===== config.mk =====
export PLATFORM = ihp-sg13g2
export DESIGN_NAME = updown_limit_counter
export DESIGN_NICKNAME = d
export VERILOG_FILES = /design/src/rtl/counter_pkg.sv /design/src/rtl/updown_limit_counter.sv
export SDC_FILE = /design/constraint.sdc
export NUM_CORES = 1
export LEC_CHECK = 0
export ABC_AREA = 1
export BUFFER_PORTS_ARGS = -buffer_cell sg13g2_buf_4
export CAP_MARGIN = 10
export CORE_AREA = 20 20 83 86
export CTS_BUF_LIST = sg13g2_buf_2
export CTS_CLUSTER_DIAMETER = 40
export DETAILED_ROUTE_END_ITERATION = 7
export DIE_AREA = 0 0 103 106
export PLACE_DENSITY = 0.63
export SYNTH_ARGS = -nofsm -noshare
export SYNTH_HDL_FRONTEND = slang
export SYNTH_SLANG_ARGS = --single-unit
export TNS_END_PERCENT = 5

===== constraint.sdc =====
create_clock -name clk -period 1 [get_ports clk]
set_input_delay 0.05 -clock clk [delete_from_list [all_inputs] [get_ports clk]]
set_output_delay 0.05 -clock clk [all_outputs]
set_load 0.02 [all_outputs]

===== src/rtl/counter_pkg.sv =====
// Shared types and the next-count rule for the up/down limit counter.
// Counts are carried at a fixed 32-bit width so one function serves any WIDTH.
package counter_pkg;

    typedef enum logic {CNT_WRAP, CNT_SAT} cnt_mode_e;

    typedef enum logic [1:0] {EVT_NONE, EVT_OVF, EVT_UDF} cnt_evt_e;

    localparam int CNT_MAX_W = 32;

    typedef struct packed {
        logic [CNT_MAX_W-1:0] count;
        cnt_evt_e             evt;
    } cnt_result_t;

    function automatic cnt_result_t cnt_next(
        input logic [CNT_MAX_W-1:0] q,
        input logic                 ld,
        input logic                 inc,
        input logic                 dec,
        input logic [CNT_MAX_W-1:0] data_in,
        input logic [CNT_MAX_W-1:0] max_val,
        input cnt_mode_e            mode
    );
        cnt_result_t res;
        res.count = q;
        res.evt   = EVT_NONE;
        if (ld) begin
            res.count = (data_in > max_val) ? max_val : data_in;
        end else if (inc && !dec) begin
            if (q < max_val) begin
                res.count = q + 1'b1;
            end else begin
                res.evt   = EVT_OVF;
                res.count = (mode == CNT_WRAP) ? '0 : max_val;
            end
        end else if (dec && !inc) begin
            if (q != '0) begin
                res.count = q - 1'b1;
            end else begin
                res.evt   = EVT_UDF;
                res.count = (mode == CNT_WRAP) ? max_val : '0;
            end
        end
        return res;
    endfunction

endpackage


===== src/rtl/updown_limit_counter.sv =====
// Up/down counter with a programmable terminal value, wrap or saturate at the
// limits, a registered terminal-count pulse and sticky overflow/underflow flags.
module updown_limit_counter
    import counter_pkg::*;
#(
    parameter int        WIDTH   = 8,
    parameter longint    MAX_VAL = (64'd1 << WIDTH) - 1,
    parameter cnt_mode_e MODE    = CNT_WRAP,
    parameter longint    RST_VAL = 0
) (
    input  logic             clk,
    input  logic             rst,
    input  logic [WIDTH-1:0] data_in,
    input  logic             ld,
    input  logic             inc,
    input  logic             dec,
    input  logic             clr_flags,
    output logic [WIDTH-1:0] q,
    output logic             tc,
    output logic             ovf,
    output logic             udf
);

    if (WIDTH < 2 || WIDTH > CNT_MAX_W) begin : g_bad_width
        $error("updown_limit_counter: WIDTH must be in 2..32");
    end
    if (MAX_VAL < 0 || MAX_VAL >= (64'd1 << WIDTH)) begin : g_bad_max
        $error("updown_limit_counter: MAX_VAL must fit in WIDTH bits");
    end
    if (RST_VAL < 0 || RST_VAL > MAX_VAL) begin : g_bad_rst
        $error("updown_limit_counter: RST_VAL must not exceed MAX_VAL");
    end

    localparam logic [CNT_MAX_W-1:0] MAX_EXT = MAX_VAL[CNT_MAX_W-1:0];
    localparam logic [WIDTH-1:0]     RST_Q   = RST_VAL[WIDTH-1:0];

    logic [WIDTH-1:0] q_reg, q_next;
    logic             tc_reg, tc_next;
    logic             ovf_reg, ovf_next;
    logic             udf_reg, udf_next;
    cnt_result_t      res;

    always_comb begin
        res      = cnt_next(CNT_MAX_W'(q_reg), ld, inc, dec, CNT_MAX_W'(data_in),
                            MAX_EXT, MODE);
        q_next   = res.count[WIDTH-1:0];
        tc_next  = (res.evt != EVT_NONE);
        // A boundary event in the same cycle as clr_flags leaves the flag set.
        ovf_next = (res.evt == EVT_OVF) || (ovf_reg && !clr_flags);
        udf_next = (res.evt == EVT_UDF) || (udf_reg && !clr_flags);
    end

    if (WIDTH < CNT_MAX_W) begin : g_hi_bits
        logic unused_hi;
        assign unused_hi = ^res.count[CNT_MAX_W-1:WIDTH];
    end

    always_ff @(posedge clk) begin
        if (rst) begin
            q_reg   <= RST_Q;
            tc_reg  <= 1'b0;
            ovf_reg <= 1'b0;
            udf_reg <= 1'b0;
        end else begin
            q_reg   <= q_next;
            tc_reg  <= tc_next;
            ovf_reg <= ovf_next;
            udf_reg <= udf_next;
        end
    end

    assign q   = q_reg;
    assign tc  = tc_reg;
    assign ovf = ovf_reg;
    assign udf = udf_reg;

endmodule

Word-level counts from Yosys, hierarchy flattened
Cells that the tools add are included.
Storage, ports and cells
  logic and storage cells: 29
  output and inout bits: 11
  register bits after elaboration: 11
  bits of input ports: 14
Operators by class
  add/sub/neg operators: 2
  $lt $le $gt $ge: 1
  reduce and logical (&&, ||, !) cells: 12
  multiplexer cells: 8
  eq/ne operators: 2
Operators by type and width (count)
  $mux 8: 3
  $mux 10: 2
  $add 8x1->8 const B: 1
  $lt 8x8->1 const B: 1
  $reduce_bool 8->1: 1
  $sub 8x1->8 const B: 1
  $logic_and 1x1->1: 4
  $mux 2: 2
  $logic_not 1->1: 3
  $reduce_bool 3->1: 1
  $eq 2x1->1 const B: 1
  $eq 2x2->1 const B: 1
  $logic_or 1x1->1: 2
  $reduce_bool 2->1: 1
  $mux 1: 1

Depth between registers and ports, before layout
Gate-level depths: netlist (run 1).
  depth in word-level cells: 7
  mapped depth: 9
  gate-level depth less buffers: 9

Worst setup path before layout (run 1)
OpenSTA, ideal clock, no wires.
  path kind: flip-flop to flip-flop
  start: register q_reg[1] (netlist: q[1])
  end: register q_reg[6] (netlist: q[6])
  slack: 0.002 ns
  cell stages (with the launch flop): 10
  period minus slack after synthesis: 0.998 ns
  path buffers: 0
  data arrival time: 0.873 ns
  cell sequence: dfrbpq_1 -> nor2_2 -> nand3_1 -> nor2_2 -> nand3_1 -> nand2_1 -> nand2_1 -> nand3_1 -> nand2_2 -> a21oi_2
Between the ends
  longest elaborated chain between the ends: 5
RTL lines
  start, declared: RTL line updown_limit_counter.sv:37  | logic [WIDTH-1:0] q_reg, q_next;
  start signal, assigned: RTL line updown_limit_counter.sv:65  | q_reg <= q_next;
  $sub 8x1->8 / $reduce_bool 8->1 (equally long branches): RTL line counter_pkg.sv:39, counter_pkg.sv:38
  $mux 8: RTL line counter_pkg.sv:38  | if (q != '0) begin
  $mux 10: RTL line counter_pkg.sv:37  | end else if (dec && !inc) begin
  $mux 10 *: RTL line counter_pkg.sv:30  | end else if (inc && !dec) begin
  $mux 8 *: RTL line counter_pkg.sv:28  | if (ld) begin
Every way passes the cells marked *; elsewhere a longest branch is shown, timed or not. The select of a mux whose other input is x is not followed.
A chain may end at the register's enable or synchronous reset.

Worst setup path in the final report (run 1)
  start: register q_reg[1] (netlist: q[1])
  end: register tc_reg (netlist: tc)
Between the ends
  longest elaborated chain between the ends: 6
RTL lines
  branches (longest 3 deep; another with $lt 8x8->1)
  $mux 10 *: RTL line counter_pkg.sv:30
  $mux 2 *: RTL line counter_pkg.sv:28
  $reduce_bool 2->1 *: RTL line updown_limit_counter.sv:47  | tc_next = (res.evt != EVT_NONE);
  end signal, assigned: RTL line updown_limit_counter.sv:66  | tc_reg <= tc_next;
  end, declared: RTL line updown_limit_counter.sv:38  | logic tc_reg, tc_next;
Every way passes the cells marked *. The select of a mux whose other input is x is not followed.

==> results.txt, run 1 <==
Worst EP required = 1.05 ns
Area post-placement = 0.00197 mm^2
Vias/cell = 5.29
CTS tree = done
Sw Pwr = 247 uW
Slew Limit Fails = 0
Wirelength per Cell = 20.5 um
Clk slew on worst S/H paths = 0.08 ns
Setup crit start = q[1]$_SDFFE_PP0P_
Vias = 894
Register area share after synthesis = 37.7%
Max-slew headroom = 93.2%
Critical-path cell list = nand3_1, nor3_2, nand4_1, nand3b_1, a21oi_1
Synth cell count leaders = nand2_1, a21oi_1, nand3_1
Post-Place Cells = 162
Final setup fails = 7
Largest net degree at the start of global routing = 9
Global Route Usage Sum = 4.83%
Primary FF master, synth = dfrbpq_1
Routability cong. = 0.499
Synth cell types = 22
Sequential standard cell area = 544 um^2
Worst stage delay on the critical path = 0.24 ns
Metal3 global-route usage = 6.88%
Number of nets in the layout = 184
Synth area leader = dfrbpq_1
Post-Synthesis Cells = 112
I/O pin total = 25
Int Pwr = 797 uW
Max Clock Skew = 0.0107 ns
Reg power frac = 61.3%
Global route overflow = 0
Combinational Power Share = 22.8%
RSZ-0062 raised after global routing = true
Cell with the most instances after synthesis = nand2_1
Total CTS buffers = 3
Core Box Area = 0.00377 mm^2
Area Growth Syn to Fin = 43.3%
Final worst-path cycle share = 102%
Multi-input gate area = 806 um^2
Cells taking the most area after synthesis = dfrbpq_1, nand2_1, a21oi_1
First-pass GRT wire length = 5.75 mm
Sink Count = 11
Die Area = 0.0109 mm^2
Crit Path Category = reg2reg
Antenna violations before repair = 0
ANT cells = 0
Final WS setup = -0.0216 ns
WL final = 3.47 mm
Die Wd = 103 um
Ys Warns = 1
Drt drc = 0
Worst skew pair latency = 0.18 ns
Register-to-register setup slack = -0.02 ns
Reg2reg start = q[1]$_SDFFE_PP0P_
Hold depth = 2
Worst VDD drop = 5.98 mV
CTS H-tree lvls = 1
Total power = 1040 uW
Max FFs per register = 8
Worst setup EP type = flop
Clock root buffer = buf_2
Clk pwr share = 15.9%
Minimum clock period = 1.02 ns
Max cap viols = 0
Design Area, Final = 0.00205 mm^2
Buf/Inv on CP = 0
Switching Share = 23.7%
Highest-delay cell along the critical path = dfrbpq_2
Tap cells = 0
Non-Filler Instances = 169
Vias in the first global route = 921
Layout fillers = 243
Synthesized flop and latch total = 11
Area share of the largest cell type after synthesis = 37.7%
Grt Metal2 use = 13.4%
Metal4 Use GR = 0%
Critical Path Fanout Max = 5
DRT Pass-1 Iters = 4
Iteration-0 DRC Markers = 60
Starting Density = 37.9%
Row count = 16
Detail Route Antenna Nets = 0
WP data arrival = 1.07 ns
CP delay by family, top = simple AND/OR/NAND/NOR gates
Syn_area_per_cell = 12.8 um^2
Die height = 106 um
Layout cell share with drive strength beyond 1 = 27.8%
Failing checks = setup timing
Worst slew pin tran = 0.170 ns
Reg2reg path depth = 5
IO Port Bufs = 24
Max-fanout violation count = 0
HP Class = in2reg
Hold path start = rst
Synth Cell Area = 0.00143 mm^2
Worst R2R End = tc$_SDFF_PP0_
Cell Pwr Density = 510 mW/mm^2
Outcome = complete, but fails checks
Achievable frequency = 0.979 GHz
Hold Fails Final Rpt = 0
Startpoint types = flop
Hpwl dp = 2.79 mm
Worst Hold End = q[2]$_SDFFE_PP0P_
Clock Tree Buf Depth = 2
Leakage = 0.114 uW
Most Crowded Layer GR = Metal2
==> timing repair <==
item,CTS,global route
endpoints found under the setup margin,7,8
pin swaps,5,1
hold endpoints to repair,0,0
resized for setup,6,1
hold buffers,0,0
setup buffers,3,0
==> per-layer routing <==
metal / routed length [um] / part of all wire, % / up-vias
Metal1: - / - / 491
Metal2: 1950 / 56 / 392
Metal3: 1480 / 43 / 11
Metal4: 41 / 1.2 / 0
Metal5: 0 / 0 / -
==> cells in the final DEF (no fill, tap or decap) <==
cell type	n
dfrbpq_1	8
o21ai_1	4
a21oi_1	17
nor2_2	3
nand4_1	4
inv_2	3
a22oi_1	1
nand2_1	20
buf_2	5
nand2_2	4
a21oi_2	1
tiehi	11
xnor2_1	3
buf_1	19
a221oi_1	1
nand3b_1	2
nor2b_1	2
dfrbpq_2	3
nor3_1	1
nand3_1	13
buf_4	24
nand2b_1	1
inv_1	12
nor2_1	3
nor3_2	4
==> power by group through the flow <==
stage / clock, uW / combinational, uW / sequential [uW]
after floorplan: 0 / 108 / 661
after global placement: 0 / 231 / 646
after detailed placement: 0 / 233 / 647
after CTS: 174 / 238 / 639
after global routing: 192 / 262 / 641
final: 166 / 238 / 640
==> layout make-up <==
type                       count  area share, %
clock buffer                   3           1.33
clock inverter                 1          0.266
inverter                      14           3.99
multi-input combinational     84           39.3
sequential                    11           26.6
tie                           11           3.90
timing repair buffer          45           24.6
==> worst max path at each step <==
stage / end / slack (ns) / depth (start not counted)
floorplan: q[6]$_SDFFE_PP0P_ / 0.002 / 9
global placement: tc$_SDFF_PP0_ / 0.01 / 5
detailed placement: q[6]$_SDFFE_PP0P_ / -0.04 / 9
CTS: q[4]$_SDFFE_PP0P_ / -0.005 / 8
global route: tc$_SDFF_PP0_ / -0.13 / 6
finish: tc$_SDFF_PP0_ / -0.02 / 5
==> metrics by stage <==
stage               setup slack, ns  hold slack, ns  setup TNS [ns]  util (%)
global route                 -0.132         0.00213          -0.804      54.3
global placement            0.00999           0.216               0      52.2
floorplan                   0.00220           0.103               0         -
finish                      -0.0216          0.0191         -0.0714      54.3
detailed placement          -0.0350           0.215         -0.0350      52.2
CTS                        -0.00487          0.0125        -0.00892      54.2
==> cell families (layout without fill, tap and decap cells) <==
| family | count (synthesis) | count (layout) | synth area share [%] |
|---|---|---|---|
| compound gates | 24 | 24 | 16.1 |
| xor+xnor | 3 | 3 | 3.05 |
| buf+inv | 16 | 63 | 6.73 |
| other cells | 1 | 11 | 0.508 |
| simple gates | 57 | 57 | 35.9 |
| flops | 11 | 11 | 37.7 |
Power figures use the tool's default switching activity.
==> run 2: changes to the inputs <==
--- a/config.mk
+++ b/config.mk
@@ -6,14 +6,14 @@
 export NUM_CORES = 1
 export LEC_CHECK = 0
 export ABC_AREA = 1
-export BUFFER_PORTS_ARGS = -buffer_cell sg13g2_buf_4
 export CAP_MARGIN = 10
 export CORE_AREA = 20 20 83 86
 export CTS_BUF_LIST = sg13g2_buf_2
 export CTS_CLUSTER_DIAMETER = 40
 export DETAILED_ROUTE_END_ITERATION = 7
 export DIE_AREA = 0 0 103 106
-export PLACE_DENSITY = 0.63
+export DONT_BUFFER_PORTS = 1
+export PLACE_DENSITY = 0.55
 export SYNTH_ARGS = -nofsm -noshare
 export SYNTH_HDL_FRONTEND = slang
 export SYNTH_SLANG_ARGS = --single-unit
==> run 2 against run 1 <==
Flip-flop and latch count unchanged. Combinational power is 29% lower. Core utilization down 10 points. Worst setup slack better by 0.0027 ns. Final area shrank 19%. Non-clock buffer count fell by 29. The run ends with hold timing, setup timing unresolved. Sequential power about the same. Die area unchanged. Worst hold slack worse by 0.10 ns. Register-to-register slack is essentially flat.
==> results.txt, run 2 (same netlist as run 1, synthesis figures left out) <==
Outcome = complete, but fails checks
Failing checks = hold timing, setup timing
IO Port Bufs = 0
Non-Filler Instances = 140
Iteration-0 DRC Markers = 47
Worst VDD drop = 5.57 mV
Row count = 16
Number of nets in the layout = 155
Reg power frac = 66.2%
Worst stage delay on the critical path = 0.22 ns
Int Pwr = 752 uW
Commonest non-fill, non-tap cell in the layout = nand2_1
Die Area = 0.0109 mm^2
Worst setup EP type = flop
Global route overflow = 0
Startpoint types = flop
Register-to-register setup slack = -0.02 ns
Buf/Inv on CP = 0
Metal3 WL = 1.39 mm
I/O pin total = 25
Sink Count = 11
Post-Place Cells = 136
Cell Pwr Density = 583 mW/mm^2
DRT Pass-1 Iters = 4
Max Clock Skew = 0.0101 ns
Die height = 106 um
Vias in the first global route = 840
WL final = 3.05 mm
Combinational Power Share = 17.3%
Crit Path Category = reg2reg
Metal2 wire length = 1.63 mm
Final WS setup = -0.0189 ns
Total CTS buffers = 3
Total length of routed Metal4 wires = 25 um
Antenna violations before repair = 0
Starting Density = 37.9%
Detail Route Antenna Nets = 0
Max cap viols = 0
Max-slew headroom = 91.9%
Highest-delay cell along the critical path = dfrbpq_2
Max FFs per register = 8
Layout cell share with drive strength beyond 1 = 13.6%
Final worst-path cycle share = 102%
Total power = 967 uW
Most frequent CP cell = nor2_2
Clock Tree Buf Depth = 2
Routability cong. = 0.492
Switching Share = 22.3%
Drt drc = 0
Die Wd = 103 um
CP delay by family, top = simple AND/OR/NAND/NOR gates
Hpwl dp = 2.54 mm
Area Growth Syn to Fin = 16.1%
Global Route Usage Sum = 4.26%
Wirelength per Cell = 21.8 um
WP data arrival = 1.06 ns
Hold slack = -0.0835 ns
RSZ-0062 raised after global routing = true
Core Box Area = 0.00377 mm^2
Tap cells = 0
Vias = 796
Vias/cell = 5.69
Clk slew on worst S/H paths = 0.07 ns
Commonest cells after routing, fill and taps aside = nand2_1, a21oi_1, buf_1
CTS tree = done
Worst slew pin tran = 0.204 ns
CTS H-tree lvls = 1
Minimum clock period = 1.02 ns
Worst EP required = 1.04 ns
HP Class = in2reg
Clock root buffer = buf_2
First-pass GRT wire length = 5.14 mm
Critical-path cell list = nor2_2, nand3_1, nor2_2, nand4_1, nand3b_1, a21oi_1
Largest net degree at the start of global routing = 15
Leakage = 0.134 uW
Slew Limit Fails = 0
Worst skew pair latency = 0.17 ns
Achievable frequency = 0.981 GHz
ANT cells = 0
Critical Path Fanout Max = 5
Hold Fails Final Rpt = 11
Sw Pwr = 215 uW
Max-fanout violation count = 0
Clk pwr share = 16.5%
Final setup fails = 3
[run 2: layout make-up]
type / instances / area [um^2]
multi-input combinational: 84 / 787
timing repair buffer: 16 / 134
clock buffer: 3 / 27.2
sequential: 11 / 544
fill: 251 / 2110
tie: 11 / 79.8
inverter: 14 / 81.6
clock inverter: 1 / 5.44
[run 2: final timing paths]
path,start,to,cells after the start
hold / removal,rst,q[6]$_SDFFE_PP0P_,1
hold reg to reg,udf$_SDFF_PP0_,udf$_SDFF_PP0_,2
setup / recovery,q[1]$_SDFFE_PP0P_,udf$_SDFF_PP0_,6
setup reg to reg,q[1]$_SDFFE_PP0P_,udf$_SDFF_PP0_,6
[run 2: per-stage QoR]
stage               utilization [%]  hold WS [ns]  worst slack [ns]  TNS (ns)  instance area [um^2]
floorplan                         -         0.103           0.00220         0                  1500
global placement               42.9         0.108          -0.00161  -0.00161                  1620
detailed placement             42.9         0.109           -0.0114   -0.0220                  1620
CTS                            43.9       -0.0882           -0.0322   -0.0610                  1660
global route                   44.0        -0.100            -0.130    -0.760                  1660
finish                         44.0       -0.0835           -0.0189   -0.0419                  1660
[run 2: power by group through the flow]
| stage | Clock [uW] | Combinational [uW] | Sequential [uW] |
|---|---|---|---|
| 3_5_place_dp | 0 | 167 | 649 |
| 2_1_floorplan | 0 | 108 | 661 |
| 6_report | 159 | 168 | 640 |
| 5_1_grt | 188 | 192 | 641 |
| 4_1_cts | 172 | 168 | 639 |
| 3_3_place_gp | 0 | 166 | 649 |
[run 2: timing repair]
| action | CTS | global route |
|---|---|---|
| resized for setup | 2 | 2 |
| hold endpoints to repair | 11 | 11 |
| setup endpoints to repair | 6 | 8 |
| setup buffers | 0 | 0 |
| pin swaps | 1 | 2 |
[run 2: layer usage]
| metal | global-route usage [%] | part of all wire (%) | up-vias |
|---|---|---|---|
| Metal1 | - | - | 435 |
| Metal2 | 11.0 | 53 | 355 |
| Metal3 | 6.68 | 46 | 6 |
| Metal4 | 0 | 0.82 | 0 |
| Metal5 | 0 | 0 | - |
==> run 3: changes to the inputs <==
--- a/config.mk
+++ b/config.mk
@@ -14,6 +14,7 @@
 export DIE_AREA = 0 0 103 106
 export DONT_BUFFER_PORTS = 1
 export PLACE_DENSITY = 0.55
+export SETUP_SLACK_MARGIN = 0.02
 export SYNTH_ARGS = -nofsm -noshare
 export SYNTH_HDL_FRONTEND = slang
 export SYNTH_SLANG_ARGS = --single-unit
==> run 3 against run 2 <==
Critical path depth rose by 2. Power hardly changed. Final cell count stayed put. Final area fell by 0.87%. The flow still finishes with violations (hold timing, setup timing). Maximum frequency grew 0.77%. Clock power about the same.
==> results.txt, run 3 (same netlist as run 1, synthesis figures left out) <==
Die Wd = 103 um
RSZ-0062 raised after global routing = true
Detail Route Antenna Nets = 0
Startpoint types = flop
Max-fanout violation count = 0
Worst skew pair latency = 0.17 ns
Iteration-0 DRC Markers = 36
IO Port Bufs = 0
Worst stage delay on the critical path = 0.23 ns
Clock root buffer = buf_2
Max-slew headroom = 89.3%
Hold Fails Final Rpt = 11
Worst setup EP type = flop
Layout cell share with drive strength beyond 1 = 13.6%
Sink Count = 11
Crit Path Category = reg2reg
Vias/cell = 5.51
Achievable frequency = 0.989 GHz
Max Clock Skew = 0.00930 ns
Commonest non-fill, non-tap cell in the layout = nand2_1
Global Route Usage Sum = 4.25%
ANT cells = 0
Die height = 106 um
Core Box Area = 0.00377 mm^2
Failing checks = hold timing, setup timing
Slew Limit Fails = 0
Hpwl dp = 2.46 mm
Antenna violations before repair = 0
Outcome = complete, but fails checks
Global route overflow = 0
Most frequent CP cell = nand3_1
Critical Path Fanout Max = 5
Starting Density = 37.9%
Vias = 771
Wirelength per Cell = 22.2 um
Leakage = 0.135 uW
Critical-path cell list = nand2_1, nor3_2, nand3_1, nand2_1, nand3_1, nand3_1, nand2_2, a21oi_2
Post-Place Setup Slack = -0.0146 ns
Total CTS buffers = 3
Largest net degree at the start of global routing = 15
Area Growth Syn to Fin = 15.1%
Minimum clock period = 1.01 ns
Highest-delay cell along the critical path = dfrbpq_2
Vias in the first global route = 765
Max cap viols = 0
Final worst-path cycle share = 101%
CTS tree = done
Clock Tree Buf Depth = 2
Worst VDD drop = 3.08 mV
Tap cells = 0
Final setup fails = 2
Max FFs per register = 8
HP Class = in2reg
Routability cong. = 0.491
Worst slew pin tran = 0.269 ns
Clk slew on worst S/H paths = 0.07 ns
Cell Pwr Density = 588 mW/mm^2
I/O pin total = 25
CTS H-tree lvls = 1
Commonest cells after routing, fill and taps aside = nand2_1, a21oi_1, buf_1
Row count = 16
Drt drc = 0
WP data arrival = 1.07 ns
Die Area = 0.0109 mm^2
Hold slack = -0.0867 ns
First-pass GRT wire length = 4.98 mm
Worst EP required = 1.06 ns
Number of nets in the layout = 155
Final WS setup = -0.0112 ns
WL final = 3.11 mm
DRT Pass-1 Iters = 4
## run 3: changes by cell type in the layout (fill, tap and decap cells not counted)
cell   previous run  this run
buf_2             4         5
buf_8             1         0
## run 3: what timing repair did
item                                    in CTS  in global routing
resized for setup                            1                  1
endpoints found under the setup margin       6                  8
hold endpoints to repair                    11                 11
pin swaps                                    1                  0
setup buffers                                1                  0
## run 3: area by class of cell
class | count | area (um^2)
Multi-Input combinational cell | 84 | 787
Tie cell | 11 | 79.8
Clock buffer | 3 | 27.2
Timing Repair Buffer | 16 | 120
Sequential cell | 11 | 544
Clock inverter | 1 | 5.44
Fill cell | 251 | 2130
Inverter | 14 | 81.6
## run 3: critical path: cells and delay by family (launching register included)
family           cells  cell delay, ns
AO/OA/AOI/OAI        1            0.05
flip-flops           1            0.23
AND/OR/NAND/NOR      7            0.61
## run 3: path summary, 6_finish.rpt
path / end / slack (ns) / start / depth (start not counted)
worst min register to register: ovf$_SDFF_PP0_ / 0.38 / ovf$_SDFF_PP0_ / 2
worst min-delay path: q[6]$_SDFFE_PP0P_ / -0.09 / rst / 1
worst max register to register: q[6]$_SDFFE_PP0P_ / -0.01 / q[0]$_SDFFE_PP0P_ / 8
worst max-delay path: q[6]$_SDFFE_PP0P_ / -0.01 / q[0]$_SDFFE_PP0P_ / 8
## run 3: per-layer routing
layer / routed length [um] / track usage (%) / vias up
Metal5: 0 / 0 / -
Metal4: 42 / 0 / 0
Metal3: 1430 / 6.48 / 8
Metal2: 1650 / 11.2 / 331
Metal1: - / - / 432
## run 3: where the power goes
group / switching (uW) / internal (uW)
Combinational: 101 / 63.6
Clock: 97.9 / 63.1
Sequential: 19.5 / 622
Total: 218 / 749
## run 3: per-stage QoR
step / total power (uW) / instance area, um^2 / cells / TNS [ns] / utilization [%]
2_1_floorplan: 772 / 1510 / 122 / 0 / -
3_3_place_gp: 812 / 1600 / 135 / -0.00446 / 42.5
3_5_place_dp: 813 / 1600 / 135 / -0.0146 / 42.5
4_1_cts: 972 / 1640 / 140 / -0.0184 / 43.6
5_1_grt: 1010 / 1650 / 140 / -0.647 / 43.6
6_report: 967 / 1650 / 140 / -0.0134 / 43.6
